File: src/rtl/ci_pkg.sv
`default_nettype none
// +------------------------------------------------------------------------+
// | Module  : ci_pkg                                                       |
// | Purpose : Shared port IDs, decode field positions and defaults for the |
// |           CI dispatch arbiter.                                         |
// | Rev     : 1.0  initial release                                         |
// +------------------------------------------------------------------------+
package ci_pkg;

    typedef enum logic {
        PORT_TML = 1'b0,
        PORT_USR = 1'b1
    } ci_port_e;

    localparam int          c_fid_sel_msb         = 9;
    localparam int          c_fid_sel_lsb         = 7;
    localparam logic [2:0]  c_tml_fid_msb_default = 3'b000;
    localparam logic [31:0] c_timeout_value_default = 32'hDEAD_BEEF;

    function automatic ci_port_e decode_port(input logic [9:0] fid, input logic [2:0] tml_val);
        return (fid[c_fid_sel_msb:c_fid_sel_lsb] == tml_val) ? PORT_TML : PORT_USR;
    endfunction

endpackage
`default_nettype wire

File: src/rtl/ci_tag_fifo.sv
`default_nettype none
// +------------------------------------------------------------------------+
// | Module  : ci_tag_fifo                                                  |
// | Purpose : 1-bit synchronous tag FIFO recording issue order of commands.|
// | Rev     : 1.0  initial release                                         |
// +------------------------------------------------------------------------+
module ci_tag_fifo #(
    parameter int DEPTH = 4
) (
    input  logic                     clk,
    input  logic                     rst_n,
    input  logic                     push,
    input  logic                     pop,
    input  logic                     din,
    output logic                     dout,
    output logic                     full,
    output logic                     empty,
    output logic [$clog2(DEPTH):0]   count
);
    localparam int c_ptr_w = $clog2(DEPTH);

    logic [DEPTH-1:0]   r_mem;
    logic [c_ptr_w-1:0] r_wr_ptr;
    logic [c_ptr_w-1:0] r_rd_ptr;
    logic [c_ptr_w:0]   r_count;
    logic               w_push;
    logic               w_pop;

    // Callers may assert push while full or pop while empty; both are ignored.
    assign w_push = push & ~full;
    assign w_pop  = pop & ~empty;

    always_ff @(posedge clk or negedge rst_n) begin
        if (!rst_n) begin
            r_mem    <= '0;
            r_wr_ptr <= '0;
            r_rd_ptr <= '0;
            r_count  <= '0;
        end else begin
            if (w_push) begin
                r_mem[r_wr_ptr] <= din;
                r_wr_ptr        <= r_wr_ptr + 1'b1;
            end
            if (w_pop) begin
                r_rd_ptr <= r_rd_ptr + 1'b1;
            end
            if (w_push && !w_pop) begin
                r_count <= r_count + 1'b1;
            end else if (w_pop && !w_push) begin
                r_count <= r_count - 1'b1;
            end
        end
    end

    assign dout  = r_mem[r_rd_ptr];
    assign full  = (r_count == (c_ptr_w + 1)'(DEPTH));
    assign empty = (r_count == '0);
    assign count = r_count;

endmodule
`default_nettype wire

File: src/rtl/ci_dispatch_arbiter.sv
`default_nettype none
// +------------------------------------------------------------------------+
// | Module  : ci_dispatch_arbiter                                          |
// | Purpose : Routes CPU CI commands to tinyML / user units and returns    |
// |           responses in issue order. Optional watchdog: CI_TIMEOUT_EN.  |
// | Rev     : 1.0  initial release                                         |
// +------------------------------------------------------------------------+
module ci_dispatch_arbiter
    import ci_pkg::*;
#(
    parameter int          MAX_OUTSTANDING = 4,
    parameter logic [2:0]  TML_FID_MSB_VAL = c_tml_fid_msb_default,
    parameter int          TIMEOUT_CYCLES  = 1024,
    parameter logic [31:0] TIMEOUT_VALUE   = c_timeout_value_default
) (
    input  logic                               clk,
    input  logic                               reset,
    input  logic                               cmd_valid,
    input  logic [9:0]                         cmd_function_id,
    input  logic [31:0]                        cmd_inputs_0,
    input  logic [31:0]                        cmd_inputs_1,
    output logic                               cmd_ready,
    output logic                               rsp_valid,
    output logic [31:0]                        rsp_outputs_0,
    input  logic                               rsp_ready,
    output logic                               tml_cmd_valid,
    output logic                               usr_cmd_valid,
    input  logic                               tml_cmd_ready,
    input  logic                               usr_cmd_ready,
    output logic [9:0]                         sub_function_id,
    output logic [31:0]                        sub_inputs_0,
    output logic [31:0]                        sub_inputs_1,
    input  logic                               tml_rsp_valid,
    input  logic                               usr_rsp_valid,
    input  logic [31:0]                        tml_rsp_outputs_0,
    input  logic [31:0]                        usr_rsp_outputs_0,
    output logic                               tml_rsp_ready,
    output logic                               usr_rsp_ready,
    output logic [$clog2(MAX_OUTSTANDING):0]   outstanding,
    output logic                               err_timeout
);
    localparam int c_cnt_w = $clog2(MAX_OUTSTANDING) + 1;

    ci_port_e            w_sel;
    ci_port_e            w_head;
    logic                w_head_bit;
    logic                w_full;
    logic                w_empty;
    logic                w_push;
    logic                w_pop;
    logic                w_port_rsp_valid;
    logic [31:0]         w_port_rsp_data;
    logic [c_cnt_w-1:0]  w_count;

    assign sub_function_id = cmd_function_id;
    assign sub_inputs_0    = cmd_inputs_0;
    assign sub_inputs_1    = cmd_inputs_1;

    assign w_sel = decode_port(cmd_function_id, TML_FID_MSB_VAL);

    // Full comes from the registered count, so a same-cycle pop never frees a slot.
    assign tml_cmd_valid = cmd_valid & (w_sel == PORT_TML) & ~w_full;
    assign usr_cmd_valid = cmd_valid & (w_sel == PORT_USR) & ~w_full;
    assign cmd_ready     = ~w_full & ((w_sel == PORT_TML) ? tml_cmd_ready : usr_cmd_ready);
    assign w_push        = cmd_valid & cmd_ready;

    ci_tag_fifo #(
        .DEPTH (MAX_OUTSTANDING)
    ) u_tag_fifo (
        .clk   (clk),
        .rst_n (reset),
        .push  (w_push),
        .pop   (w_pop),
        .din   (w_sel),
        .dout  (w_head_bit),
        .full  (w_full),
        .empty (w_empty),
        .count (w_count)
    );

    assign w_head           = ci_port_e'(w_head_bit);
    assign outstanding      = w_count;
    assign w_port_rsp_valid = (w_head == PORT_TML) ? tml_rsp_valid : usr_rsp_valid;
    assign w_port_rsp_data  = (w_head == PORT_TML) ? tml_rsp_outputs_0 : usr_rsp_outputs_0;
    assign w_pop            = rsp_valid & rsp_ready;

`ifdef CI_TIMEOUT_EN
    localparam int c_wdog_w = $clog2(TIMEOUT_CYCLES + 1);

    logic [c_wdog_w-1:0] r_wdog;
    logic [c_cnt_w-1:0]  r_drop_tml;
    logic [c_cnt_w-1:0]  r_drop_usr;
    logic                r_err;
    logic                w_timed_out;
    logic                w_fwd;
    logic                w_drop_tml_act;
    logic                w_drop_usr_act;
    logic                w_inc_tml;
    logic                w_inc_usr;
    logic                w_dec_tml;
    logic                w_dec_usr;

    assign w_drop_tml_act = (r_drop_tml != '0);
    assign w_drop_usr_act = (r_drop_usr != '0);
    assign w_timed_out    = ~w_empty & (r_wdog == c_wdog_w'(TIMEOUT_CYCLES));
    // A port still owing abandoned responses must not be forwarded: its next
    // response belongs to a command that already timed out.
    assign w_fwd = ~w_empty & ~w_timed_out &
                   ((w_head == PORT_TML) ? ~w_drop_tml_act : ~w_drop_usr_act);

    always_comb begin
        rsp_valid     = w_timed_out | (w_fwd & w_port_rsp_valid);
        rsp_outputs_0 = 32'd0;
        if (w_timed_out) begin
            rsp_outputs_0 = TIMEOUT_VALUE;
        end else if (rsp_valid) begin
            rsp_outputs_0 = w_port_rsp_data;
        end
        tml_rsp_ready = w_drop_tml_act | (w_fwd & (w_head == PORT_TML) & rsp_ready);
        usr_rsp_ready = w_drop_usr_act | (w_fwd & (w_head == PORT_USR) & rsp_ready);
    end

    assign w_inc_tml = w_timed_out & rsp_ready & (w_head == PORT_TML);
    assign w_inc_usr = w_timed_out & rsp_ready & (w_head == PORT_USR);
    assign w_dec_tml = w_drop_tml_act & tml_rsp_valid;
    assign w_dec_usr = w_drop_usr_act & usr_rsp_valid;

    always_ff @(posedge clk or negedge reset) begin
        if (!reset) begin
            r_wdog     <= '0;
            r_drop_tml <= '0;
            r_drop_usr <= '0;
            r_err      <= 1'b0;
        end else begin
            if (w_empty || w_pop) begin
                r_wdog <= '0;
            end else if (!w_timed_out) begin
                r_wdog <= r_wdog + 1'b1;
            end
            if (w_timed_out && rsp_ready) begin
                r_err <= 1'b1;
            end
            case ({w_inc_tml, w_dec_tml})
                2'b10:   r_drop_tml <= r_drop_tml + 1'b1;
                2'b01:   r_drop_tml <= r_drop_tml - 1'b1;
                default: r_drop_tml <= r_drop_tml;
            endcase
            case ({w_inc_usr, w_dec_usr})
                2'b10:   r_drop_usr <= r_drop_usr + 1'b1;
                2'b01:   r_drop_usr <= r_drop_usr - 1'b1;
                default: r_drop_usr <= r_drop_usr;
            endcase
        end
    end

    assign err_timeout = r_err;
`else
    logic w_unused_cfg;

    always_comb begin
        rsp_valid     = ~w_empty & w_port_rsp_valid;
        rsp_outputs_0 = rsp_valid ? w_port_rsp_data : 32'd0;
        tml_rsp_ready = ~w_empty & (w_head == PORT_TML) & rsp_ready;
        usr_rsp_ready = ~w_empty & (w_head == PORT_USR) & rsp_ready;
    end

    // Watchdog settings only matter when the timeout logic is built in.
    assign w_unused_cfg = ^{TIMEOUT_VALUE, 32'(TIMEOUT_CYCLES)};
    assign err_timeout  = 1'b0;
`endif

endmodule
`default_nettype wire
File: config.mk
export PLATFORM = ihp-sg13g2
export DESIGN_NAME = ci_dispatch_arbiter
export DESIGN_NICKNAME = d
export VERILOG_FILES = /design/src/rtl/ci_pkg.sv /design/src/rtl/ci_tag_fifo.sv /design/src/rtl/ci_dispatch_arbiter.sv
export SDC_FILE = /design/constraint.sdc
export NUM_CORES = 1
export LEC_CHECK = 0
export ABC_CLOCK_PERIOD_IN_PS = 1240
export BUFFER_PORTS_ARGS = -buffer_cell sg13g2_buf_2
export CELL_PAD_IN_SITES_DETAIL_PLACEMENT = 0
export CELL_PAD_IN_SITES_GLOBAL_PLACEMENT = 2
export CORE_ASPECT_RATIO = 0.7
export CORE_MARGIN = 24
export CORE_UTILIZATION = 12
export DETAILED_ROUTE_END_ITERATION = 8
export GPL_TIMING_DRIVEN = 0
export PLACE_DENSITY_LB_ADDON = 0.3
export SETUP_SLACK_MARGIN = 0.02
export SYNTH_ARGS = -nofsm -noshare
export SYNTH_HDL_FRONTEND = slang
export SYNTH_SLANG_ARGS = --single-unit
export TNS_END_PERCENT = 100
File: constraint.sdc
create_clock -name clk -period 1.24 [get_ports clk]
set_input_delay 0.186 -clock clk [delete_from_list [all_inputs] [get_ports clk]]
set_output_delay 0.186 -clock clk [all_outputs]
set_load 0.02 [all_outputs]
## Word-level counts from Yosys, hierarchy flattened

Index checks and enable logic that the tools add are counted.

| storage, ports and cells | value |
|---|---|
| flip-flop bits (word level) | 11 |

| cells by class | value |
|---|---|
| add/sub/neg operators | 4 |
| $lt $le $gt $ge | 3 |
| eq/ne operators | 1 |
| muxes and demuxes | 12 |
| bitwise gates (word level) | 17 |
| reduce and logical (&&, ||, !) cells | 8 |

Operators with widths:

| kind | count |
|---|---|
| 32-bit two-way mux | 2 |
| 1-bit bitwise AND | 14 |
| 3-bit zero test | 2 |
| 2-bit by 3-bit < comparator with 1-bit output (second input constant) | 2 |
| 3-bit two-way mux | 2 |
| 1-bit two-way mux | 5 |
| 2-bit by 1-bit adder with 2-bit output (second input constant) | 2 |
| 4-bit bitwise mux | 1 |
| 3-bit by 1-bit adder with 3-bit output (second input constant) | 1 |
| 3-bit equality test (second input constant) | 1 |
| 1-bit logical AND | 3 |
| 1-bit NOT | 3 |
| 3-bit by 1-bit subtractor with 3-bit output (second input constant) | 1 |
| 1-bit binary-select mux with 2-bit select | 1 |
| 1-bit demux with 2-bit select | 1 |
| 2-bit by 1-bit >= comparator with 1-bit output (second input constant) | 1 |
| 1-bit zero test | 2 |
| 2-bit nonzero test | 1 |

## Logic depth before layout (Yosys ltp)

Gate-level depths: netlist of the first run.

| depth | value |
|---|---|
| depth after elaboration | 9 |
| depth in mapped cells | 7 |
| depth with buffers taken out | 5 |

## Hierarchy

A second synthesis of the first run with hierarchy kept.

| second synthesis, totals | value |
|---|---|
| cell total of the unflattened synthesis | 257 |
| area total of the unflattened synthesis | 2981.1 sq um |

Modules (own cells, without submodules):

| module | times used | cells each | area an instance (sq um) | sequential area each (sq um) |
|---|---|---|---|---|
| ci_dispatch_arbiter | 1 | 199 | 1847.1 | 0.0 |
| ci_tag_fifo | 1 | 58 | 1134.0 | 538.9 |

## Worst setup path before layout of the first run

No wires, ideal clock.

| path | value |
|---|---|
| path type | reg2out |
| start | register u_tag_fifo.r_rd_ptr[0] |
| end | output rsp_outputs_0[0] |
| arrival time | 1.103 ns |
| data required time | 1.054 ns |
| path slack | -0.049 ns |
| cell stages (with the launch flop) | 8 |
| path buffers | 3 |
| path through | dfrbpq_1 > mux4_1 > buf_8 > mux2_2 > o21ai_1 > buf_2 > buf_2 > nor2b_1 |

| between the ends | value |
|---|---|
| longest elaborated chain between the ends | 5 |

RTL lines:

| what | line | text |
|---|---|---|
| from (decl) | ci_tag_fifo.sv:24 | `logic [c_ptr_w-1:0] r_rd_ptr;` |
| from (signal assigned) | ci_tag_fifo.sv:45 | `r_rd_ptr <= r_rd_ptr + 1'b1;` |
| 1-bit binary-select mux with 2-bit select * | ci_tag_fifo.sv:55 | `assign dout = r_mem[r_rd_ptr];` |
| 1-bit two-way mux (implied by the code) * | ci_tag_fifo.sv:55 |  |
| 1-bit two-way mux | ci_dispatch_arbiter.sv:83 | `assign w_port_rsp_valid = (w_head == PORT_TML) ? tml_rsp_valid : usr_rsp_valid;` |
| 1-bit bitwise AND | ci_dispatch_arbiter.sv:161 | `rsp_valid = ~w_empty & w_port_rsp_valid;` |
| 32-bit two-way mux * | ci_dispatch_arbiter.sv:162 | `rsp_outputs_0 = rsp_valid ? w_port_rsp_data : 32'd0;` |
| to (decl) | ci_dispatch_arbiter.sv:24 | `output logic [31:0] rsp_outputs_0,` |

Mark *: on every way between the ends. The rest lies on a longest branch, timed or not. The select of a mux whose other input is x is not followed.

## Worst setup path after layout of the first run

| path | value |
|---|---|
| start | register u_tag_fifo.r_rd_ptr[0] |
| end | output rsp_outputs_0[7] |

Same word-level chain as after synthesis.

==> results.md, run 1 <==
- Result of the run: complete, but fails checks
- Failing checks: setup timing
- TritonCTS clock tree: built
- Share of cells above drive strength 1: 0.589
- Required time worst endpoint: 1.05 ns
- Tightest slew margin relative to the limit: 0.914
- Relative area change from synthesis to final layout: 108%
- Metal3 WL: approximately 4.4 mm
- Final Max Tran Viols: 0
- Number of standard cells after synthesis: around 210
- Vias per std cell: ~4.3
- RSZ-0062 raised after global routing: yes
- Number of DRC markers in iteration 0: 67
- Number of max-fanout violations in the final report: 0
- Clock share of power: 0.049
- Metal4 Track Usage GR: 0
- Main area contributors after synthesis: mux2_1 27%, buf_1 22%, dfrbpq_1 21%, nor2b_1 12%, xnor2_1 2.2%
- Area of the multi-input gates: between 0.0015 and 0.002 mm2
- Number of endpoints failing setup at the final stage: 35
- Distinct cell type count of the synthesized netlist: 25
- Via total after detailed routing: around 1,800
- Power density over the cells: slightly below 1000 mW/mm2
- Clock transition at the registers of the reported paths: 0.03 ns
- Max Root-Sink Buffers: 2
- Global-route wire length before repair: roughly 18 mm
- Proportion of netlist area held by the largest area contributor: 0.266
- Maximum number of pins on one net before global-route repair: 9
- Post-synthesis sequential area ratio: 0.208
- Cell leakage power: 998 nW
- Initial antenna violation count: 0
- Crit path launch type: flip-flop
- Placed cell count: 401
- Net count reported at finish: approximately 570
- Synth top cells by count: 78 x buf_1, 38 x mux2_1, 34 x nor2b_1
- Detailed Route WL: 13.8 mm
- Antenna Violating Nets Remaining: 0
- Most numerous cell in the Yosys netlist: buf_1
- Synthesized area per cell: 12.7 um2
- Count of port buffers added during placement: around 190
- DIE WIDTH: about 220 um
- Flop-to-flop setup slack: -0.06 ns
- Sequential share of power: 0.155
- CTS root buf: buf_8
- Global-route track usage on Metal3: 0.0546
- Number of inserted diodes: 0
- Highest attainable clock frequency: roughly 0.67 GHz
- I/O pin total: approximately 260
- Total of max-cap violations: 0
- Worst Max-Slew Pin Slew: 0.215 ns
- Clock buffers created by TritonCTS: 3
- Critical Path End Type: primary output
- Count of state elements after synthesis: 11
- Latest clock arrival within the worst-skew pair: 0.12 ns
- Type of the worst setup path: flip-flop to primary output
- Skew final: roughly 0.00054 ns
- Filler cell count: ~1,500
- Place WS: -0.441 ns
- Sequential cell area: approximately 540 um2
- Residual DRC count: 0
- Clock period minus final worst setup slack: roughly 1.5 ns
- Die H: 171 um
- Number of levels in the clock H-tree: 1
- Number of nets produced by synthesis: 351
- RD Place Congestion: around 0.6
- Worst reg2reg endpoint: u_tag_fifo.count[1]
- Metal4 wire length: approximately 64 um
- Worst flop-to-flop path startpoint: u_tag_fifo.r_rd_ptr[0]
- Switching Fraction: 0.326
- Main flop type after synthesis: dfrbpq_1
- Share of the cycle needed by the critical path after routing: 1.20
- Full die area: between 0.03 and 0.04 mm2
- Final hold violation count: 0
- Yosys Warn Count: 1
- Net switching power: around 1.8 mW
- Tapcell Cnt: 0
- Number of buffers added to fix hold violations after cts: 0
- Non-filler instance count after layout: ~420
- Avg WL per Cell: roughly 33 um
- Placement Rows: 31
- Number of global-route vias before repair: 2,023
- Maximum resistive drop on vdd: 16,000 uV
- Wl on Metal2: roughly 9.4 mm
- Arrival @ worst endpoint: roughly 1.3 ns
- Cell taking the most area after synthesis: mux2_1
- Core Area: between 0.02 and 0.025 mm2
- Number of sinks on the clock net: 11
- Aggregate global routing overflow: 0
- Worst min path class: input pin to asynchronous set/reset pin
- Detailed Routing Iterations Pass 1: 4
- Grt Metal2 use: 0.130
- Combinational share of power: 0.795
- Largest fanout on the critical path: 8
- Highest-utilization routing layer at the global route stage: Metal2
- Setup slack of the critical path after layout: -0.246 ns
- Global-route total usage across every layer: 0.0438
- Post-DP HPWL: roughly 13 mm
- Effective utilization at floorplan: 0.126
- Final TNS setup: -7.41 ns
- Total standard cell area after synthesis: around 0.0026 mm2
- Design internal power: 3.62 mW
- Worst R2R Path Depth: 7
## repair_timing
item                       CTS  global route
gates resized for setup     59             8
pin swaps                    1             0
setup endpoints to repair   38            44
setup buffers                9             4
## per-layer routing
layer / part of all wire / vias up
Metal1: - / 1024
Metal4: 0.0046 / 0
Metal3: 0.32 / 12
Metal5: 0 / -
Metal2: 0.68 / 766
## kinds of logic after synthesis
family                    count (synthesis)  synth area share
AOI/OAI and AO/OA                         6            0.0224
and+or+nand+nor                          52             0.186
other                                     1           0.00280
xor gates and xnor gates                  7            0.0391
muxes                                    40             0.288
DFF                                      11             0.208
buffers and inverters                    88             0.254
## placed cells by master, fill, tap and decap left out, types with 2 or more instances in the layout
cell and instances:
nand3b_1 2, xnor2_1 4, dfrbpq_1 10, xor2_1 3, o21ai_1 3, nor2b_1 3
mux2_1 38, nor2_1 2, and2_1 3, nand4_1 2, nor2b_2 32, inv_1 3
buf_16 3, buf_2 161, nand2_1 2, buf_8 46, nand3_1 3, a21oi_1 2
buf_1 86
## worst max-delay path: stages, from the launching register on
cell and delay, ns:
dfrbpq_2 0.19, mux4_1 0.24, buf_8 0.09, mux2_2 0.15
o21ai_1 0.06, buf_4 0.12, buf_8 0.09, buf_16 0.08
nor2b_2 0.07, buf_8 0.09
## how the worst max path moves through the flow
stage | startpoint | slack, ns | depth (start not counted) | end
global placement | u_tag_fifo.r_rd_ptr[0] | -0.20 | 8 | rsp_outputs_0[5]
finish | u_tag_fifo.r_rd_ptr[0] | -0.25 | 9 | rsp_outputs_0[7]
CTS | u_tag_fifo.r_rd_ptr[0] | -0.28 | 9 | rsp_outputs_0[7]
floorplan | u_tag_fifo.r_rd_ptr[0] | 0.03 | 6 | u_tag_fifo.count[1]
detailed placement | u_tag_fifo.r_rd_ptr[0] | -0.44 | 9 | rsp_outputs_0[16]
global route | u_tag_fifo.r_rd_ptr[0] | -0.34 | 9 | rsp_outputs_0[16]
## power groups by stage
| stage | clock network [mW] | registers [mW] | logic [mW] |
|---|---|---|---|
| after floorplan | 0 | 0.835 | 2.00 |
| after global placement | 0 | 0.842 | 2.91 |
| after detailed placement | 0 | 0.843 | 2.95 |
| after CTS | 0.270 | 0.836 | 4.18 |
| after global routing | 0.284 | 0.858 | 4.54 |
| final | 0.266 | 0.834 | 4.27 |
## flip-flops by register name, summed over array words and instances, names as in the netlist
signal	count
u_tag_fifo.count	3
u_tag_fifo.r_rd_ptr	2
u_tag_fifo.r_wr_ptr	2
u_tag_fifo.r_mem	4
## per-stage QoR
step | hold slack, ns | power, mW | util | instance area (um2)
4_1_cts | 0.258 | 5.29 | 0.258 | 5310
6_report | 0.258 | 5.37 | 0.263 | 5410
5_1_grt | 0.258 | 5.68 | 0.263 | 5410
3_3_place_gp | 0.280 | 3.75 | 0.215 | 4440
2_1_floorplan | 0.268 | 2.83 | - | 2720
3_5_place_dp | 0.280 | 3.79 | 0.218 | 4490
## layout make-up
class | count | area share
buffer | 85 | 0.131
clock buffer | 3 | 0.0131
clock inverter | 1 | 0.00101
inverter | 3 | 0.00537
multi-input combinational | 105 | 0.278
sequential | 11 | 0.100
tie | 1 | 0.00134
timing repair buffer | 209 | 0.470
Power figures use the tool's default switching activity.
==> run 2: changes to the inputs <==
--- a/config.mk
+++ b/config.mk
@@ -15,6 +15,7 @@
 export DETAILED_ROUTE_END_ITERATION = 8
 export GPL_TIMING_DRIVEN = 0
 export PLACE_DENSITY_LB_ADDON = 0.3
+export REMOVE_ABC_BUFFERS = 1
 export SETUP_SLACK_MARGIN = 0.02
 export SYNTH_ARGS = -nofsm -noshare
 export SYNTH_HDL_FRONTEND = slang
==> results.md, run 2 (same netlist as run 1, synthesis figures left out) <==
- Total of max-cap violations: 0 (unchanged)
- Design internal power: 3.00 mW (-17%)
- Detailed Routing Iterations Pass 1: 4 (unchanged)
- Count of port buffers added during placement: 118 (-38%)
- Final TNS setup: -13.14 ns (-5.73 ns)
- Largest fanout on the critical path: 8 (unchanged)
- Skew final: 0.000786 ns (+0.000242 ns)
- Cell leakage power: 1070 nW (+7.6%)
- Clock period minus final worst setup slack: 1.65 ns (+0.163 ns)
- Cell area reported after detailed placement: 0.00311 mm2 (-31%)
- Highest-count cells in the layout ignoring fill and taps: 103 x buf_2, 37 x mux2_1, 25 x buf_8, 19 x nor2b_2, 16 x nor2b_1
- Relative area change from synthesis to final layout: 47.4%
- Die H: 171 um (unchanged)
- Final core area utilization: 0.186 (-0.0767)
- Latest clock arrival within the worst-skew pair: 0.12 ns (about the same)
- RSZ-0062 raised after global routing: yes
- Maximum number of pins on one net before global-route repair: 9 (unchanged)
- Share of the cycle needed by the critical path after routing: 1.33 (+0.131)
- Net count reported at finish: 414 (-27%)
- Max reg flops: 4 (unchanged)
- Detailed Route WL: 14.2 mm (+3.0%)
- Antenna Violating Nets Remaining: 0 (unchanged)
- Effective utilization at floorplan: 0.126 (unchanged)
- Post-layout instance area: 0.00383 mm2 (-29%)
- Share of cells above drive strength 1: 0.599 (+0.0107)
- Worst Max-Slew Pin Slew: 0.226 ns (+0.0120 ns)
- Worst min path class: input pin to asynchronous set/reset pin
- Required time worst endpoint: 1.05 ns (about the same)
- Filler cell count: 1,517 (+4.0%)
- Clock buffers created by TritonCTS: 3 (unchanged)
- Number of max-fanout violations in the final report: 0 (unchanged)
- Crit path launch type: flip-flop
- Placement Rows: 31 (unchanged)
- Area of the multi-input gates: 0.00146 mm2 (-2.5%)
- Power density over the cells: 1190 mW/mm2 (+19%)
- Number of DRC markers in iteration 0: 62 (-7.5%)
- Place WS: -1.38 ns (-0.944 ns)
- Tapcell Cnt: 0 (unchanged)
- Number of buffers added to fix hold violations after cts: 0 (unchanged)
- Top register by number of flip-flops: u_tag_fifo.r_mem
- Type of the worst setup path: flip-flop to primary output
- Placed cell count: 250 (-38%)
- Clock share of power: 0.059 (+0.010)
- Arrival @ worst endpoint: 1.46 ns (+0.16 ns)
- Number of inserted diodes: 0 (unchanged)
- Number of endpoints failing setup at the final stage: 40 (+14%)
- Global-route wire length before repair: 17.7 mm (-2.6%)
- Tightest slew margin relative to the limit: 0.910 (-0.00477)
- Number of global-route vias before repair: 1,787 (-12%)
- Maximum resistive drop on vdd: 7270 uV (-55%)
- Number of levels in the clock H-tree: 1 (unchanged)
- Critical Path End Type: primary output
- Initial antenna violation count: 0 (unchanged)
- Via total after detailed routing: 1,512 (-16%)
- CTS root buf: buf_8
- Sequential share of power: 0.183 (+0.028)
- Final hold violation count: 0 (unchanged)
- Net switching power: 1.54 mW (-12%)
- Most common library cell in the layout ignoring fill and taps: buf_2
- Core Area: 0.0206 mm2 (unchanged)
- RD Place Congestion: 0.557 (-4.9%)
- Combinational share of power: 0.758 (-0.037)
- Vias per std cell: 5.66 (+31%)
- Result of the run: complete, but fails checks
- Sequential cell area: 541 um2 (unchanged)
- DIE WIDTH: 224 um (unchanged)
- Global-route total usage across every layer: 0.0472 (+0.00338)
- Number of sinks on the clock net: 11 (unchanged)
- Clock transition at the registers of the reported paths: 0.03 ns (about the same)
- Max Root-Sink Buffers: 2 (unchanged)
- Residual DRC count: 0 (unchanged)
- Highest attainable clock frequency: 0.606 GHz (-9.9%)
- Final Max Tran Viols: 0 (unchanged)
- Aggregate global routing overflow: 0 (unchanged)
- Full die area: 0.0383 mm2 (unchanged)
- Post-DP HPWL: 12.7 mm (-0.40%)
- Setup slack of the critical path after layout: -0.409 ns (-0.163 ns)
- Failing checks: setup timing
- Non-filler instance count after layout: 267 (-36%)
- Switching Fraction: 0.339 (+0.0124)
- Avg WL per Cell: 53.3 um (+61%)
- TritonCTS clock tree: built
- I/O pin total: 262 (unchanged)
[run 2: cell count changes in the layout (fill, tap and decap cells not counted), moves of 2 or more]
cell and change:
buf_1 -74, buf_2 -58, buf_4 +2, buf_8 -21, nor2b_1 +13, nor2b_2 -13
[run 2: final cells by class]
| type | count | area share |
|---|---|---|
| Timing Repair Buffer | 143 | 0.450 |
| Multi-Input combinational cell | 105 | 0.383 |
| Sequential cell | 11 | 0.141 |
| Clock buffer | 3 | 0.0185 |
| Inverter | 3 | 0.00474 |
| Tie cell | 1 | 0.00190 |
| Clock inverter | 1 | 0.00142 |
[run 2: power groups by stage]
stage,Combinational (mW),Clock (mW),Sequential (mW)
after floorplan,1.60,0,0.832
after global placement,2.31,0,0.841
after detailed placement,2.47,0,0.834
after CTS,3.07,0.271,0.834
after global routing,3.68,0.287,0.853
final,3.44,0.267,0.830
[run 2: metal layers]
layer	up-vias	track usage	wire (um)	part of all wire
Metal1	724	-	-	-
Metal2	710	0.0760	5530	0.39
Metal3	44	0.0797	6340	0.45
Metal4	34	0	93	0.0065
Metal5	-	0.0282	2280	0.16
[run 2: final timing paths]
kind / startpoint / end / slack [ns] / cells past startpoint
max in group asynchronous: reset / u_tag_fifo.count[2] / 0.69 / 2
min in group clk: u_tag_fifo.r_rd_ptr[1] / u_tag_fifo.r_rd_ptr[1] / 0.29 / 1
min: reset / u_tag_fifo.r_rd_ptr[0] / 0.27 / 1
max: u_tag_fifo.r_rd_ptr[0] / rsp_outputs_0[22] / -0.41 / 10
max reg2reg: u_tag_fifo.r_rd_ptr[0] / u_tag_fifo.count[1] / -0.16 / 8
min reg2reg: u_tag_fifo.r_rd_ptr[1] / u_tag_fifo.r_rd_ptr[1] / 0.29 / 1
[run 2: critical path, cell delays in order, from the launching register on]
cell      delay, ns
dfrbpq_2       0.19
mux4_1         0.27
buf_8          0.10
buf_16         0.07
mux2_2         0.14
o21ai_1        0.12
buf_4          0.13
buf_16         0.08
buf_16         0.08
nor2b_1        0.05
buf_2          0.11
[run 2: stage by stage]
stage | power [mW] | hold WS (ns)
2_1_floorplan | 2.43 | 0.268
3_3_place_gp | 3.15 | 0.281
3_5_place_dp | 3.31 | 0.283
4_1_cts | 4.18 | 0.267
5_1_grt | 4.82 | 0.268
6_report | 4.54 | 0.266
[run 2: what timing repair did]
item                       CTS  global route
hold endpoints to repair     0             0
setup endpoints to repair   40            44
resized for setup           38            34
pin swaps                    1             1
setup buffers               14             2
==> run 3: changes to the inputs <==
--- a/config.mk
+++ b/config.mk
@@ -17,6 +17,7 @@
 export PLACE_DENSITY_LB_ADDON = 0.3
 export REMOVE_ABC_BUFFERS = 1
 export SETUP_SLACK_MARGIN = 0.02
+export SKIP_CTS_REPAIR_TIMING = 1
 export SYNTH_ARGS = -nofsm -noshare
 export SYNTH_HDL_FRONTEND = slang
 export SYNTH_SLANG_ARGS = --single-unit
==> results.md, run 3 (same netlist as run 1, synthesis figures left out) <==
- Number of endpoints failing setup at the final stage: 38 (-5.0%)
- Worst-case hold slack: 0.264 ns (-0.00179 ns)
- Max stage delay cell, worst path: mux4_1
- Net count reported at finish: 424 (+2.4%)
- RD Place Congestion: 0.557 (unchanged)
- Worst reg2reg endpoint: u_tag_fifo.count[1]
- Crit path launch type: flip-flop
- Power density over the cells: 1180 mW/mm2 (-0.21%)
- DIE WIDTH: 224 um (unchanged)
- Required time worst endpoint: 1.05 ns (about the same)
- Non-filler instance count after layout: 277 (+3.7%)
- Share of the cycle needed by the critical path after routing: 1.35 (+0.0218)
- Top register by number of flip-flops: u_tag_fifo.r_mem
- Detailed Route WL: 14.2 mm (about the same)
- Placed cell count: 250 (unchanged)
- Number of sinks on the clock net: 11 (unchanged)
- RSZ-0062 raised after global routing: yes
- Highest attainable clock frequency: 0.597 GHz (-1.6%)
- Cells traversed along the worst timing path: mux4_1 > buf_8 > buf_16 > mux2_2 > o21ai_1 > buf_4 > buf_16 > buf_16 > nor2b_1 > buf_2
- Number of global-route vias before repair: 1,747 (-2.2%)
- Count of port buffers added during placement: 118 (unchanged)
- Tightest slew margin relative to the limit: 0.912 (+0.00189)
- Max Root-Sink Buffers: 2 (unchanged)
- Flop-to-flop setup slack: -0.13 ns (+0.03 ns)
- Die H: 171 um (unchanged)
- TritonCTS clock tree: built
- Vias per std cell: 5.62 (-0.68%)
- Antenna Violating Nets Remaining: 0 (unchanged)
- Arrival @ worst endpoint: 1.49 ns (+0.03 ns)
- Clock period minus final worst setup slack: 1.68 ns (+0.0270 ns)
- Worst flop-to-flop path startpoint: u_tag_fifo.r_rd_ptr[0]
- Global-route total usage across every layer: 0.0463 (-0.000832)
- Type of the worst setup path: flip-flop to primary output
- Number of DRC markers in iteration 0: 45 (-27%)
- Number of max-fanout violations in the final report: 0 (unchanged)
- Tapcell Cnt: 0 (unchanged)
- Worst setup startpoint: u_tag_fifo.r_rd_ptr[0]
- Post-DP HPWL: 12.7 mm (unchanged)
- Share of cells above drive strength 1: 0.585 (-0.0144)
- Slowest cell delay on critical path: 0.28 ns (about the same)
- Aggregate global routing overflow: 0 (unchanged)
- Total of max-cap violations: 0 (unchanged)
- Place WS: -1.38 ns (unchanged)
- Core Area: 0.0206 mm2 (unchanged)
- Final Max Tran Viols: 0 (unchanged)
- Setup slack of the critical path after layout: -0.436 ns (-0.0270 ns)
- Largest fanout on the critical path: 8 (unchanged)
- Number of inserted diodes: 0 (unchanged)
- Worst R2R Path Depth: 7 (-1)
- Final hold violation count: 0 (unchanged)
- Clock buffers created by TritonCTS: 3 (unchanged)
- Failing checks: setup timing
- Maximum number of pins on one net before global-route repair: 9 (unchanged)
- Skew final: 0.00129 ns (+0.000505 ns)
- Highest-count cells in the layout ignoring fill and taps: 101 x buf_2, 37 x mux2_1, 26 x buf_8, 23 x buf_1, 22 x nor2b_2
- Latest clock arrival within the worst-skew pair: 0.12 ns (about the same)
- Full die area: 0.0383 mm2 (unchanged)
- Placement Rows: 31 (unchanged)
- Initial antenna violation count: 0 (unchanged)
- Most common library cell in the layout ignoring fill and taps: buf_2
- Max reg flops: 4 (unchanged)
- Result of the run: complete, but fails checks
- Worst Max-Slew Pin Slew: 0.222 ns (-0.00474 ns)
- Total power draw: 4.65 mW (+2.3%)
- Clock transition at the registers of the reported paths: 0.03 ns (about the same)
- CTS root buf: buf_8
- Global-route wire length before repair: 17.4 mm (-1.9%)
- Effective utilization at floorplan: 0.126 (unchanged)
- Cell leakage power: 1070 nW (-0.63%)
- Avg WL per Cell: 51.4 um (-3.7%)
- Detailed Routing Iterations Pass 1: 4 (unchanged)
- Critical Path End Type: primary output
- Final TNS setup: -13.09 ns (+0.0567 ns)
- Relative area change from synthesis to final layout: 51.2%
- Worst min path class: input pin to asynchronous set/reset pin
- Top cell by count, worst path: buf_16
- Maximum resistive drop on vdd: 6910 uV (-5.0%)
- Number of levels in the clock H-tree: 1 (unchanged)
- Filler cell count: 1,522 (+0.33%)
- Via total after detailed routing: 1,558 (+3.0%)
- Residual DRC count: 0 (unchanged)
- I/O pin total: 262 (unchanged)
## run 3: final cells by class
type                    instances  area (um2)  share of cell area
repair buffers                153        1810               0.460
multi-input cells             105        1480               0.377
flip-flops and latches         11         541               0.138
clock buffers                   3        70.8              0.0180
inverters                       3        16.3             0.00416
tie cells                       1        7.26             0.00185
clock inverters                 1        5.44             0.00139
## run 3: worst max-delay path by stage
stage                              to  slack (ns)  cells after the start
finish              rsp_outputs_0[22]       -0.44                     10
global placement    rsp_outputs_0[31]       -1.68                      5
floorplan            rsp_outputs_0[0]       -0.85                      4
CTS                 rsp_outputs_0[25]       -1.54                     11
global route        rsp_outputs_0[29]       -0.58                     10
detailed placement  rsp_outputs_0[25]       -1.38                     11
## run 3: critical path, delay by kind of cell, from the launching register on
kind / cells / cell delay, ns
flops: 1 / 0.19
compound gates: 1 / 0.11
mux: 2 / 0.43
buf+inv: 6 / 0.57
simple gates: 1 / 0.05
## run 3: power breakdown
group / internal (mW) / total, mW / switching, mW
combinational: 2.19 / 3.55 / 1.36
sequential: 0.719 / 0.831 / 0.112
clock: 0.181 / 0.269 / 0.0872
## run 3: metrics by stage
step	util	instance area [um2]
after floorplan	-	1950
after global placement	0.147	3020
after detailed placement	0.151	3110
after CTS	0.155	3190
after global routing	0.191	3920
final	0.191	3920
## run 3: per-layer routing
layer	vias up	GRT usage	routed length, um
Metal1	743	-	-
Metal2	743	0.0746	5560
Metal5	-	0.0282	2280
Metal3	38	0.0778	6320
Metal4	34	0	73
